<file path="src/rtl/voting_pkg.sv">
// voting_pkg: poll session state encodings and the tally saturation limit.
package voting_pkg;
  typedef enum logic [1:0] {
    ST_IDLE   = 2'b00,
    ST_OPEN   = 2'b01,
    ST_SCAN   = 2'b10,
    ST_RESULT = 2'b11
  } poll_state_e;
  // All-ones value of a w-bit tally, for w up to 32.
  function automatic logic [31:0] tally_max(input int w);
    return (w >= 32) ? 32'hffff_ffff : (32'd1 << w) - 32'd1;
  endfunction
endpackage

</file>
<file path="src/rtl/vote_scan.sv">
// vote_scan: sequential arg-max over the tally bank, one candidate per cycle after start.
module vote_scan #(
  parameter int NUM_CAND  = 4,
  parameter int CTR_WIDTH = 16,
  parameter int SEL_WIDTH = 2
) (
  input  logic                          clk,
  input  logic                          rst_n,
  input  logic                          start,
  input  logic                          clr,
  input  logic [NUM_CAND*CTR_WIDTH-1:0] tally_flat,
  output logic [SEL_WIDTH-1:0]          winner,
  output logic                          tie,
  output logic [CTR_WIDTH-1:0]          max_count,
  output logic                          done
);
  logic busy, first, last, gt, tie_n;
  logic [SEL_WIDTH-1:0] idx, win_n;
  logic [CTR_WIDTH-1:0] t, best_n;
  always_comb begin
    t = '0;
    for (int i = 0; i < NUM_CAND; i++)
      if (idx == SEL_WIDTH'(i)) t = tally_flat[i*CTR_WIDTH +: CTR_WIDTH];
    first = idx == '0;
    last = idx == SEL_WIDTH'(NUM_CAND - 1);
    gt = first || t > max_count;
    best_n = gt ? t : max_count;
    win_n = gt ? idx : winner;
    tie_n = gt ? 1'b0 : (t == max_count) ? 1'b1 : tie;
    // A shared maximum of zero is not a tie.
    if (last && best_n == '0) tie_n = 1'b0;
  end
  always_ff @(posedge clk or negedge rst_n)
    if (!rst_n) begin
      busy <= 1'b0;
      idx <= '0;
      done <= 1'b0;
      winner <= '0;
      tie <= 1'b0;
      max_count <= '0;
    end else begin
      done <= busy & last;
      if (start) begin
        busy <= 1'b1;
        idx <= '0;
      end else if (busy) begin
        busy <= ~last;
        idx <= last ? '0 : idx + SEL_WIDTH'(1);
      end
      if (clr) begin
        winner <= '0;
        tie <= 1'b0;
        max_count <= '0;
      end else if (busy) begin
        winner <= win_n;
        tie <= tie_n;
        max_count <= best_n;
      end
    end
endmodule

</file>
<file path="src/rtl/voting_machine_n.sv">
// voting_machine_n: N-candidate ballot unit with poll FSM, vote lockout, saturating tallies.
module voting_machine_n
  import voting_pkg::*;
#(
  parameter int NUM_CAND    = 4,
  parameter int CTR_WIDTH   = 16,
  parameter int SEL_WIDTH   = (NUM_CAND > 1) ? $clog2(NUM_CAND) : 1,
  parameter int LOCKOUT_CYC = 8
) (
  input  logic                          clk,
  input  logic                          rst_n,
  input  logic                          open_poll,
  input  logic                          close_poll,
  input  logic                          clear,
  input  logic                          enable_btn,
  input  logic [SEL_WIDTH-1:0]          sel,
  output logic                          vote_accepted,
  output logic                          vote_rejected,
  output logic [NUM_CAND*CTR_WIDTH-1:0] tally_flat,
  output logic [1:0]                    state,
  output logic                          result_valid,
  output logic [SEL_WIDTH-1:0]          winner,
  output logic                          tie,
  output logic [CTR_WIDTH-1:0]          max_count
);
  localparam int LW = $clog2(LOCKOUT_CYC + 1);
  localparam logic [CTR_WIDTH-1:0] TALLY_MAX = CTR_WIDTH'(tally_max(CTR_WIDTH));
  poll_state_e st, st_n;
  logic prev_btn, vote_req, accept, clr, scan_start, scan_done;
  logic [LW-1:0] lock;
  logic [CTR_WIDTH-1:0] tally [NUM_CAND];
  logic [NUM_CAND-1:0] hit, room;
  assign vote_req = enable_btn & ~prev_btn;
  assign clr = clear & (st == ST_IDLE || st == ST_RESULT);
  assign scan_start = (st == ST_OPEN) & close_poll;
  // An out-of-range sel matches no candidate, so it can never be accepted.
  assign accept = vote_req & (st == ST_OPEN) & (lock == '0) & |(hit & room);
  for (genvar i = 0; i < NUM_CAND; i++) begin : g_cand
    assign hit[i] = sel == SEL_WIDTH'(i);
    assign room[i] = tally[i] != TALLY_MAX;
    assign tally_flat[i*CTR_WIDTH +: CTR_WIDTH] = tally[i];
  end
  always_ff @(posedge clk or negedge rst_n)
    if (!rst_n) begin
      for (int i = 0; i < NUM_CAND; i++) tally[i] <= '0;
    end else begin
      for (int i = 0; i < NUM_CAND; i++)
        tally[i] <= clr ? '0 : (accept & hit[i]) ? tally[i] + CTR_WIDTH'(1) : tally[i];
    end
  always_ff @(posedge clk or negedge rst_n)
    if (!rst_n) begin
      prev_btn <= 1'b0;
      lock <= '0;
      vote_accepted <= 1'b0;
      vote_rejected <= 1'b0;
    end else begin
      prev_btn <= enable_btn;
      vote_accepted <= accept;
      vote_rejected <= vote_req & ~accept;
      lock <= accept ? LW'(LOCKOUT_CYC) : (lock != '0) ? lock - LW'(1) : lock;
    end
  always_ff @(posedge clk or negedge rst_n)
    if (!rst_n) st <= ST_IDLE;
    else st <= st_n;
  always_comb begin
    st_n = st;
    case (st)
      ST_IDLE:   st_n = clear ? ST_IDLE : open_poll ? ST_OPEN : ST_IDLE;
      ST_OPEN:   st_n = close_poll ? ST_SCAN : ST_OPEN;
      ST_SCAN:   st_n = scan_done ? ST_RESULT : ST_SCAN;
      ST_RESULT: st_n = clear ? ST_IDLE : ST_RESULT;
      default:   st_n = ST_IDLE;
    endcase
  end
  always_comb begin
    state = st;
    result_valid = st == ST_RESULT;
  end
  vote_scan #(.NUM_CAND(NUM_CAND), .CTR_WIDTH(CTR_WIDTH), .SEL_WIDTH(SEL_WIDTH)) u_scan (
    .clk        (clk),
    .rst_n      (rst_n),
    .start      (scan_start),
    .clr        (clr),
    .tally_flat (tally_flat),
    .winner     (winner),
    .tie        (tie),
    .max_count  (max_count),
    .done       (scan_done)
  );
endmodule

</file>
<file path="config.mk">
export PLATFORM = ihp-sg13g2
export DESIGN_NAME = voting_machine_n
export DESIGN_NICKNAME = d
export VERILOG_FILES = /design/src/rtl/voting_pkg.sv /design/src/rtl/vote_scan.sv /design/src/rtl/voting_machine_n.sv
export SDC_FILE = /design/constraint.sdc
export NUM_CORES = 1
export LEC_CHECK = 0
export BUFFER_PORTS_ARGS = -buffer_cell sg13g2_buf_2
export CAP_MARGIN = 15
export CORE_MARGIN = 20
export CORE_UTILIZATION = 45
export CTS_BUF_LIST = sg13g2_buf_16
export DETAILED_ROUTE_END_ITERATION = 8
export PLACE_DENSITY = 0.66
export SLEW_MARGIN = 15
export SYNTH_ARGS = -nofsm -noshare
export SYNTH_HDL_FRONTEND = slang
export SYNTH_SLANG_ARGS = --single-unit
</file>
<file path="constraint.sdc">
create_clock -name clk -period 2.85 [get_ports clk]
set_clock_uncertainty 0.1 [all_clocks]
set_input_delay 0.285 -clock clk [delete_from_list [all_inputs] [get_ports clk]]
set_output_delay 0.285 -clock clk [all_outputs]
set_load 0.03 [all_outputs]
</file>
Yosys cells after proc, flatten, opt, wreduce, memory -nomap -nowiden
Index checks and enable logic that the tools add are counted.

Bits in writable memories: 0. Flip-flop bits (word level): 96. Memories kept: 0. Bits of input ports: 8. Bits in read-only memories: 0. Logic and storage cells: 109. Bits in latches: 0.

Bitwise logic cells: 16. $lt $le $gt $ge: 1. Divide/modulo/power cells: 0. Equal/unequal tests: 14. Reductions and logical operators: 21. Muxes and demuxes: 36. Add/sub/neg operators: 6. Shift operators: 0. Multipliers: 0.

Operators by type and width (number): $mux 16 (15); $add 16x1->16 const B (4); $ne 16x16->1 const B (4); $eq 16x16->1 (1); $gt 16x16->1 (1); $logic_not 16->1 (1); $mux 2 (8); $reduce_bool 2->1 (8); $and 1x1->1 (12); $eq 2x2->1 const B (6); $mux 1 (10); $mux 4 (2); $pmux 2 s4 (1); $reduce_bool 4->1 (2); $eq 2x1->1 const B (3); $logic_not 2->1 (3); $and 4x4->4 (1); $logic_not 4->1 (1); $reduce_and 2->1 (2); $reduce_or 4->1 (1); $sub 4x1->4 const B (1); $not 1->1 (3); $add 2x1->2 const B (1); $logic_or 1x1->1 (2); $logic_and 1x1->1 (1).

Depth between registers and ports, before layout
Gate-level depths: netlist of run 1.

Depth after elaboration: 13. Gate-level depth with buffers: 12.

By module
Synthesis of run 1 repeated with hierarchy kept, for this count alone.

Cell total of the unflattened synthesis: 682. Area total of the unflattened synthesis: 11309.1 µm².

By module, submodules not included: voting_machine_n (area each 7555.2 µm², instances 1, cells an instance 455); vote_scan (area each 3753.9 µm², instances 1, cells an instance 227).

Worst setup path before layout of run 1
Ideal clock, no wire load.

Path kind: register -> register. Start: reg u_scan.idx[0]. End: reg u_scan.max_count[12]. Clock period less this slack: 1806 ps. Slack: 1044 ps. Stages on the path, launching flop included: 13. Setup time: 122 ps. Arrival: 1585 ps. Path through: dfrbpq_1 > buf_16 > buf_16 > mux4_1 > xnor2_1 > nand4_1 > nor4_2 > nor2b_2 > a21oi_2 > a21oi_2 > buf_8 > buf_16 > mux2_1.

Longest elaborated chain between the ends: 10. Elaborated cells on any way between the ends: 13. Classes of those cells: order compare (1); eq/ne (3); mux (7); reduce/logical (2).

Ends and longest elaborated chain: start, declared (line vote_scan.sv:18) `logic [SEL_WIDTH-1:0] idx, win_n;`; start signal, assigned (line vote_scan.sv:48) `idx <= last ? '0 : idx + SEL_WIDTH'(1);`; $logic_not 2->1 (line vote_scan.sv:23, vote_scan.sv:24); $mux 16 (4 in a row) (line vote_scan.sv:23) `if (idx == SEL_WIDTH'(i)) t = tally_flat[i*CTR_WIDTH +: CTR_WIDTH];`; $gt 16x16->1 (line vote_scan.sv:26) `gt = first || t > max_count;`; $logic_or 1x1->1 (line vote_scan.sv:26); $mux 16 * (line vote_scan.sv:27) `best_n = gt ? t : max_count;`; $mux 16 * (line vote_scan.sv:54) `end else if (busy) begin`; $mux 16 * (line vote_scan.sv:50) `if (clr) begin`; end signal, assigned (line vote_scan.sv:57) `max_count <= best_n;`; end, declared (line vote_scan.sv:14) `output logic [CTR_WIDTH-1:0] max_count,`.

Mark *: on every way between the ends. The rest lies on a longest branch, timed or not. The select of a mux whose other input is x is not followed. A chain may end at the register's enable or synchronous reset.

Final worst setup path of run 1
Start: reg u_scan.idx[0]. End: reg u_scan.winner[0].

Longest elaborated chain between the ends: 9. Elaborated cells on any way between the ends: 15. Classes of those cells: order compare (1); eq/ne (3); mux (7); reduce/logical (4).

Ends and longest elaborated chain: $logic_not 2->1 (line vote_scan.sv:23, vote_scan.sv:24); $mux 16 (4 in a row) (line vote_scan.sv:23); $gt 16x16->1 (line vote_scan.sv:26); $logic_or 1x1->1 (line vote_scan.sv:26); $reduce_bool 2->1 (no line); $reduce_and 2->1 (no line); end signal, assigned (line vote_scan.sv:55) `winner <= win_n;`; end, declared (line vote_scan.sv:12) `output logic [SEL_WIDTH-1:0] winner,`.

Parallel ways exist; a longest one is shown, timed or not. The select of a mux whose other input is x is not followed.

==> results.sh, run 1 <==
export IMPL_required_ns=2.84
export IMPL_cts_setup_buffers=0
export IMPL_area_sequential_um2=4700
export IMPL_final_common_cell="nor2_1"
export IMPL_vias=4430
export IMPL_crit_slowest_cell="mux4_1"
export IMPL_critPathLaunchType="flop"
export IMPL_htreeDepth=4
export IMPL_layout_common_cells="nor2_1 (102), buf_2 (97), dfrbpq_1 (96)"
export IMPL_core_area_um2=22100
export IMPL_critical_path_class="reg2reg"
export IMPL_area_growth_pct=13.9
export IMPL_cts_buffers=17
export IMPL_ys_flop_type="dfrbpq_1"
export IMPL_synth_fp_nets=587
export IMPL_finalCritPeriodShare_pct=82.1
export IMPL_max_slew_margin_pct=84.5
export IMPL_dpl_hpwl_um=17300
export IMPL_clock_path_buffers=2
export IMPL_diodes=0
export IMPL_gp_congestion=0.539
export IMPL_reg2regPathDepth=10
export IMPL_min_path_type="in2reg"
export IMPL_max_freq_mhz=428
export IMPL_routedWlPerCell_um=31.4
export IMPL_drt_iter0_drc=288
export IMPL_drc=0
export IMPL_drtAntennaViolNets=0
export IMPL_multiInputGateArea_um2=4850
export IMPL_tns_ns=0
export IMPL_fp_row_count=39
export IMPL_clk_latency_ns=0.22
export IMPL_p_leak_uw=0.720
export IMPL_place_area_um2=10800
export IMPL_syn_avg_cell_area_um2=17.6
export IMPL_syn_inst=579
export IMPL_fillers=1264
export IMPL_die_x_um=190
export IMPL_netlist_area_um2=10200
export IMPL_stdcell_area_um2=11600
export IMPL_tap_cells=0
export IMPL_finalMaxSlewViolations=0
export IMPL_path_cells="buf_1 > mux4_1 > xnor2_1 > nand4_1 > nor4_2 > nor2b_2 > a21oi_2 > a21oi_2 > buf_1 > mux2_1"
export IMPL_drt_wl_total_um=21600
export IMPL_cp_startpoint="u_scan.idx[0]"
export IMPL_root_buffer="buf_16"
export IMPL_hold_viol=0
export IMPL_start_util_pct=46.0
export IMPL_cts_sinks=96
export IMPL_violations="fanout limit"
export IMPL_die_y_um=190
export IMPL_yosysUniqueCellTypes=33
export IMPL_die_area_um2=36300
export IMPL_tightest_slew_ns=0.389
export IMPL_min_from="enable_btn"
export IMPL_setup_viol=0
export IMPL_grt_pass1_vias=4643
export IMPL_period_needed_ns=2.34
export IMPL_ctsHoldBuffers=0
export IMPL_status="finished, violations left"
export IMPL_cts_resized=0
export IMPL_drv_cap=0
export IMPL_holdPathStages=1
export IMPL_grt_usage_pct=8.11
export IMPL_ys_seq_elements=96
export IMPL_fin_nets=697
export IMPL_viasPerCell=6.45
export IMPL_ioPinCount=96
export IMPL_p_per_area_nw_per_um2=349
export IMPL_cpPeakStageDelay_ns=0.37
export IMPL_drive_gt1_share_pct=18.2
export IMPL_cts_clk_slew_worst_paths_ns=0.03
export IMPL_port_buffers=95
export IMPL_grt_overflow=0
export IMPL_rr_startpoint="u_scan.idx[0]"
export IMPL_end_kind="flop"
export IMPL_synth_warning_count=1
export IMPL_cp_max_fo=8
export IMPL_drv_fanout=1
export IMPL_cts_tree="done"
export IMPL_arrival_ns=2.33
export IMPL_grt_first_pass_wirelength_um=33100
export IMPL_rsz0062_at_grt="no"
export IMPL_antenna_found_initial=0
export IMPL_ys_seq_area_share_pct=46.2
export IMPL_grt_max_degree=17
export IMPL_drtPass1Iterations=4
export IMPL_max_vdd_ir_drop_mv=3.02
## metal layers
layer	GRT usage, %	vias to the layer above	wire, µm
Metal4	0.148	2	675
Metal5	0	-	10
Metal2	19.6	2055	10900
Metal3	13.4	114	10000
Metal1	-	2259	-
## cells by family after synthesis
| family | share of synthesized area, % |
|---|---|
| AO/OA/AOI/OAI | 3.24 |
| XOR/XNOR | 10.3 |
| buffers and inverters | 6.15 |
| flip-flops | 46.2 |
| multiplexers | 10.1 |
| AND/OR/NAND/NOR | 24.1 |
## report_power, final
group	internal, µW	switching (µW)	total [µW]
clock network	859	396	1260
registers	1930	51.3	1980
logic	424	387	811
## worst max-delay path, delay by kind of cell (launching register included)
kind            cells  cell delay, ns
simple gates        3            0.47
flops               1            0.17
buf+inv             2            0.55
mux                 2            0.57
compound gates      2            0.24
xor+xnor            1            0.11
## cell type report
| cell class | count | share of cell area (%) |
|---|---|---|
| inverters | 23 | 1.08 |
| multi-input cells | 418 | 41.9 |
| clock buffers | 17 | 6.65 |
| flip-flops and latches | 96 | 40.6 |
| repair buffers | 133 | 9.84 |
## metrics by stage
stage	cells	worst slack (ns)	utilization, %	hold WS (ns)	total power [µW]
2_1_floorplan	579	1.04	-	0.149	2740
3_3_place_gp	670	0.637	48.9	0.160	2790
3_5_place_dp	670	0.508	48.9	0.178	2810
4_1_cts	687	0.507	52.3	0.0492	4070
5_1_grt	687	0.386	52.3	0.0580	4170
6_report	687	0.511	52.3	0.0686	4050
## sequential cells by signal, summed over array words and instances, names as in the netlist
| name | cells |
|---|---|
| tally_flat | 64 |
| u_scan.max_count | 16 |
| lock | 4 |
| state | 2 |
| u_scan.idx | 2 |
| u_scan.winner | 2 |
| prev_btn | 1 |
| u_scan.busy | 1 |
| u_scan.done | 1 |
| u_scan.tie | 1 |
| vote_accepted | 1 |
| vote_rejected | 1 |
## synth_stat cells (3+ instances only)
library cell	instances	area share, %
o21ai_1	5	0.45
buf_16	3	1.3
or2_1	5	0.45
a22oi_1	4	0.43
mux4_1	16	6.0
and4_1	10	1.4
buf_1	24	1.7
dfrbpq_1	96	46
xnor2_1	33	4.7
nor4_2	5	1.1
and2_1	34	3.0
and3_1	9	1.1
nand4_1	15	1.6
inv_1	23	1.2
nor4_1	8	0.86
a21o_1	4	0.50
buf_8	3	0.69
nor2b_1	8	0.71
a221oi_1	3	0.43
mux2_1	23	4.1
xor2_1	39	5.6
nor2_1	102	7.3
a21oi_1	13	1.2
nand2_1	40	2.9
nand3_1	24	2.1
buf_2	10	0.89
nand2b_1	10	0.89
## path summary, 6_finish.rpt
kind                                    end  slack [ns]
max                        u_scan.winner[0]        0.51
min                                prev_btn        0.07
max reg2reg                u_scan.winner[0]        0.51
min reg2reg                         lock[0]        0.19
max in group asynchronous    tally_flat[23]        1.77
min in group asynchronous    tally_flat[32]        0.21
Power figures use the tool's default switching activity.
==> run 2, diff against run 1 <==
==> constraint.sdc (replaced) <==
create_clock -name clk -period 2.2 [get_ports clk]
set_clock_uncertainty 0.1 [all_clocks]
set_input_delay 0.22 -clock clk [delete_from_list [all_inputs] [get_ports clk]]
set_output_delay 0.22 -clock clk [all_outputs]
set_load 0.03 [all_outputs]
==> results.sh, run 2 (synthesis gave the netlist of run 1 again) <==
export IMPL_status="finished, violations left"
export IMPL_violations="fanout limit"
export IMPL_p_clk_share_pct=30.7
export IMPL_cpPeakStageDelay_ns=0.35
export IMPL_drc=0
export IMPL_tns_ns=0
export IMPL_multiInputGateArea_um2=4850
export IMPL_max_slew_margin_pct=86.1
export IMPL_drv_cap=0
export IMPL_largest_reg_flops=64
export IMPL_cts_clk_slew_worst_paths_ns=0.02
export IMPL_vias=4397
export IMPL_end_kind="flop"
export IMPL_drv_fanout=1
export IMPL_die_x_um=190
export IMPL_cts_buffers=17
export IMPL_grt_first_pass_wirelength_um=32800
export IMPL_p_total_uw=5260
export IMPL_max_freq_mhz=479
export IMPL_finalMaxSlewViolations=0
export IMPL_rsz0062_at_grt="no"
export IMPL_grt_usage_pct=7.99
export IMPL_min_path_type="in2reg"
export IMPL_arrival_ns=2.09
export IMPL_die_y_um=190
export IMPL_period_needed_ns=2.09
export IMPL_crit_slowest_cell="dlygate4sd3_1"
export IMPL_tap_cells=0
export IMPL_grt_max_degree=17
export IMPL_place_area_um2=10900
export IMPL_p_sw_uw=1070
export IMPL_fillers=1251
export IMPL_p_per_area_nw_per_um2=450
export IMPL_clk_latency_ns=0.22
export IMPL_area_sequential_um2=4700
export IMPL_drtAntennaViolNets=0
export IMPL_antenna_found_initial=0
export IMPL_stdcell_area_um2=11700
export IMPL_setup_viol=0
export IMPL_clock_path_buffers=2
export IMPL_area_growth_pct=14.8
export IMPL_port_buffers=95
export IMPL_path_cells="dlygate4sd3_1 > buf_2 > nor2b_1 > nand4_1 > nor2_1 > and3_1 > nor2b_2 > nand4_1 > xor2_1 > nor2_1"
export IMPL_grt_overflow=0
export IMPL_gp_congestion=0.535
export IMPL_post_route_util_pct=52.8
export IMPL_start_util_pct=46.0
export IMPL_critical_path_class="in2reg"
export IMPL_cp_max_fo=5
export IMPL_drive_gt1_share_pct=19.1
export IMPL_p_int_uw=4190
export IMPL_htreeDepth=4
export IMPL_fin_nets=706
export IMPL_cts_setup_buffers=0
export IMPL_drt_iter0_drc=207
export IMPL_cp_top_family="simple AND/OR/NAND/NOR gates"
export IMPL_critPathLaunchType="input pin"
export IMPL_cts_sinks=96
export IMPL_fp_row_count=39
export IMPL_drt_wl_total_um=21400
export IMPL_worst_path_buf_inv=2
export IMPL_core_area_um2=22100
export IMPL_die_area_um2=36300
export IMPL_layout_common_cells="buf_2 (103), nor2_1 (102), dfrbpq_1 (96)"
export IMPL_p_seq_share_pct=48.7
export IMPL_routedWlPerCell_um=30.7
export IMPL_tightest_slew_ns=0.350
export IMPL_final_common_cell="buf_2"
export IMPL_drtPass1Iterations=4
export IMPL_hold_viol=0
export IMPL_switching_share_pct=20.4
export IMPL_root_buffer="buf_16"
export IMPL_p_comb_share_pct=20.6
export IMPL_hold_ws_ns=0.0951
export IMPL_p_leak_uw=0.715
export IMPL_diodes=0
export IMPL_required_ns=2.20
export IMPL_finalCritPeriodShare_pct=95.0
export IMPL_grt_pass1_vias=4604
export IMPL_viasPerCell=6.32
export IMPL_ioPinCount=96
export IMPL_dpl_hpwl_um=17200
export IMPL_max_vdd_ir_drop_mv=6.59
export IMPL_cts_tree="done"
## run 2: cell types whose count changed in the layout (fill, tap and decap cells not counted), sizes merged
cell | before | now
buf | 150 | 158
dlygate4sd3 | 0 | 1
## run 2: final timing paths
check | start | endpoint | slack [ns] | cells after the start
max in group asynchronous | rst_n | tally_flat[46] | 1.32 | 3
max reg2reg | u_scan.idx[1] | u_scan.max_count[2] | 0.12 | 10
min in group asynchronous | rst_n | tally_flat[17] | 0.27 | 2
min reg2reg | lock[0] | lock[0] | 0.18 | 1
min | clear | state[1] | 0.1 | 2
max | enable_btn | tally_flat[41] | 0.11 | 10
## run 2: area by class of cell
type / count / share of cell area (%)
timing repair buffer: 142 / 10.6
multi-input combinational: 418 / 41.5
sequential: 96 / 40.2
clock buffer: 17 / 6.59
inverter: 23 / 1.07
## run 2: routing by layer
layer	up-vias	track usage [%]	wire [µm]
Metal5	-	0	0
Metal3	84	13.1	9720
Metal4	0	0.186	708
Metal2	2046	19.4	11000
Metal1	2267	-	-
## run 2: timing repair
| action | CTS | global route |
|---|---|---|
| endpoints found under the hold margin | 1 | 0 |
| endpoints found under the setup margin | 0 | 19 |
| hold buffers | 1 | 0 |
| gates resized for setup | 0 | 7 |
## run 2: power by group through the flow
stage                     combinational, µW  sequential [µW]  clock, µW
after global placement                 1060             2580          0
final                                  1080             2560       1610
after CTS                              1070             2560       1640
after detailed placement               1070             2580          0
after floorplan                         947             2600          0
after global routing                   1160             2570       1700
## run 2: through the flow
step           worst slack [ns]  std cells
6_report                  0.111        696
5_1_grt                 0.00986        696
4_1_cts                  0.0544        696
3_5_place_dp             0.0572        678
3_3_place_gp              0.168        678
2_1_floorplan             0.394        579
==> run 3, diff against run 2 <==
--- a/config.mk
+++ b/config.mk
@@ -5,13 +5,12 @@
 export SDC_FILE = /design/constraint.sdc
 export NUM_CORES = 1
 export LEC_CHECK = 0
-export BUFFER_PORTS_ARGS = -buffer_cell sg13g2_buf_2
 export CAP_MARGIN = 15
 export CORE_MARGIN = 20
 export CORE_UTILIZATION = 45
 export CTS_BUF_LIST = sg13g2_buf_16
 export DETAILED_ROUTE_END_ITERATION = 8
-export PLACE_DENSITY = 0.66
+export DONT_BUFFER_PORTS = 1
 export SLEW_MARGIN = 15
 export SYNTH_ARGS = -nofsm -noshare
 export SYNTH_HDL_FRONTEND = slang
==> results.sh, run 3 (synthesis gave the netlist of run 1 again) <==
export IMPL_status="finished, violations left"
export IMPL_violations="fanout limit"
export IMPL_final_common_cell="nor2_1"
export IMPL_hold_viol=0
export IMPL_drv_cap=0
export IMPL_routedWlPerCell_um=32.7
export IMPL_stdcell_area_um2=11100
export IMPL_drt_iter0_drc=210
export IMPL_htreeDepth=4
export IMPL_core_area_um2=22100
export IMPL_p_per_area_nw_per_um2=472
export IMPL_fin_nets=645
export IMPL_root_buffer="buf_16"
export IMPL_largest_reg_flops=64
export IMPL_stdcell_count=635
export IMPL_p_seq_share_pct=49.2
export IMPL_period_needed_ns=2.07
export IMPL_max_vdd_ir_drop_mv=9.78
export IMPL_finalCritPeriodShare_pct=94.1
export IMPL_clock_path_buffers=2
export IMPL_cp_startpoint="u_scan.idx[0]"
export IMPL_tap_cells=0
export IMPL_drc=0
export IMPL_die_x_um=190
export IMPL_cts_buffers=17
export IMPL_cp_max_fo=8
export IMPL_cts_tree="done"
export IMPL_reg2regPathDepth=11
export IMPL_layout_common_cells="nor2_1 (102), dfrbpq_1 (95), buf_1 (69)"
export IMPL_drtAntennaViolNets=0
export IMPL_fillers=1240
export IMPL_arrival_ns=2.08
export IMPL_critPathLaunchType="flop"
export IMPL_path_cells="buf_2 > buf_1 > mux4_1 > nand2b_1 > nand4_1 > nor4_2 > nor2b_2 > a21oi_2 > a21oi_2 > buf_2 > mux2_1"
export IMPL_fp_row_count=39
export IMPL_diodes=0
export IMPL_p_int_uw=4180
export IMPL_rr_endpoint="u_scan.max_count[5]"
export IMPL_dp_cells=612
export IMPL_grt_max_degree=97
export IMPL_drive_gt1_share_pct=5.98
export IMPL_max_freq_mhz=483
export IMPL_finalMaxSlewViolations=0
export IMPL_gp_congestion=0.535
export IMPL_critical_path_class="reg2reg"
export IMPL_drtPass1Iterations=4
export IMPL_drv_fanout=1
export IMPL_dpl_hpwl_um=16400
export IMPL_port_buffers=0
export IMPL_viasPerCell=6.61
export IMPL_cts_sinks=96
export IMPL_crit_slowest_cell="dfrbpq_1"
export IMPL_cpPeakStageDelay_ns=0.19
export IMPL_clk_latency_ns=0.23
export IMPL_grt_overflow=0
export IMPL_p_leak_uw=0.750
export IMPL_r2r_slack_ns=0.13
export IMPL_p_clk_share_pct=31.1
export IMPL_switching_share_pct=20.4
export IMPL_p_sw_uw=1070
export IMPL_ioPinCount=96
export IMPL_area_growth_pct=9.27
export IMPL_cts_clk_slew_worst_paths_ns=0.03
export IMPL_grt_usage_pct=7.68
export IMPL_crit_end="u_scan.max_count[5]"
export IMPL_setup_viol=0
export IMPL_rr_startpoint="u_scan.idx[0]"
export IMPL_die_y_um=190
export IMPL_max_slew_margin_pct=87.9
export IMPL_end_kind="flop"
export IMPL_grt_pass1_vias=4210
export IMPL_place_area_um2=10300
export IMPL_tightest_slew_ns=0.303
export IMPL_min_path_type="in2async"
export IMPL_grt_first_pass_wirelength_um=30700
export IMPL_start_util_pct=46.0
export IMPL_drt_wl_total_um=20800
export IMPL_required_ns=2.21
export IMPL_antenna_found_initial=0
export IMPL_die_area_um2=36300
export IMPL_p_comb_share_pct=19.7
export IMPL_vias=4198
-- run 3: metrics by stage --
stage	worst slack, ns	power (µW)	util, %	setup TNS (ns)	hold slack, ns
global route	-0.000650	5400	50.2	-0.000650	0.0164
floorplan	0.394	3540	-	0	0.149
global placement	0.171	3610	46.4	0	0.153
detailed placement	0.116	3630	46.4	0	0.153
finish	0.129	5250	50.2	0	0.0146
CTS	0.0818	5260	50.0	0	0.00170
-- run 3: worst max-delay path, delay by kind of cell, from the launching register on --
family | cells | cell delay, ns
AOI/OAI and AO/OA | 2 | 0.21
buffers and inverters | 3 | 0.50
DFF | 1 | 0.19
muxes | 2 | 0.37
and+or+nand+nor | 4 | 0.56
-- run 3: final cells by class --
class	instances	area [µm²]	share of cell area (%)
Multi-Input combinational cell	418	4850	43.6
Timing Repair Buffer	81	671	6.03
Sequential cell	96	4700	42.3
Clock buffer	17	771	6.93
Inverter	23	125	1.13
-- run 3: worst min path at each step --
stage                     from             to  slack (ns)  depth (start not counted)
floorplan              lock[0]        lock[0]        0.15                          1
global placement    enable_btn       prev_btn        0.15                          0
detailed placement  enable_btn       prev_btn        0.15                          0
CTS                 close_poll       state[1]       0.002                          2
global route         open_poll       state[0]        0.02                          2
finish                   rst_n  tally_flat[2]        0.01                          0
-- run 3: repair_timing --
| action | in CTS | in global routing |
|---|---|---|
| hold endpoints to repair | 2 | 1 |
| resized for setup | 0 | 2 |
| hold buffers | 2 | 1 |
| setup endpoints to repair | 0 | 16 |
| setup buffers | 0 | 3 |
-- run 3: layer usage --
metal | wire length (µm) | global-route usage (%) | vias to the layer above | share of wire [%]
Metal2 | 10600 | 18.4 | 1986 | 51
Metal4 | 425 | 0 | 0 | 2.0
Metal1 | - | - | 2140 | -
Metal5 | 0 | 0 | - | 0
Metal3 | 9770 | 12.9 | 72 | 47
-- run 3: power groups by stage --
| stage | combinational [µW] | sequential [µW] | clock (µW) |
|---|---|---|---|
| 6_report | 1040 | 2580 | 1630 |
| 5_1_grt | 1090 | 2590 | 1720 |
| 4_1_cts | 1030 | 2580 | 1650 |
| 3_5_place_dp | 1030 | 2600 | 0 |
| 3_3_place_gp | 1010 | 2600 | 0 |
| 2_1_floorplan | 947 | 2600 | 0 |
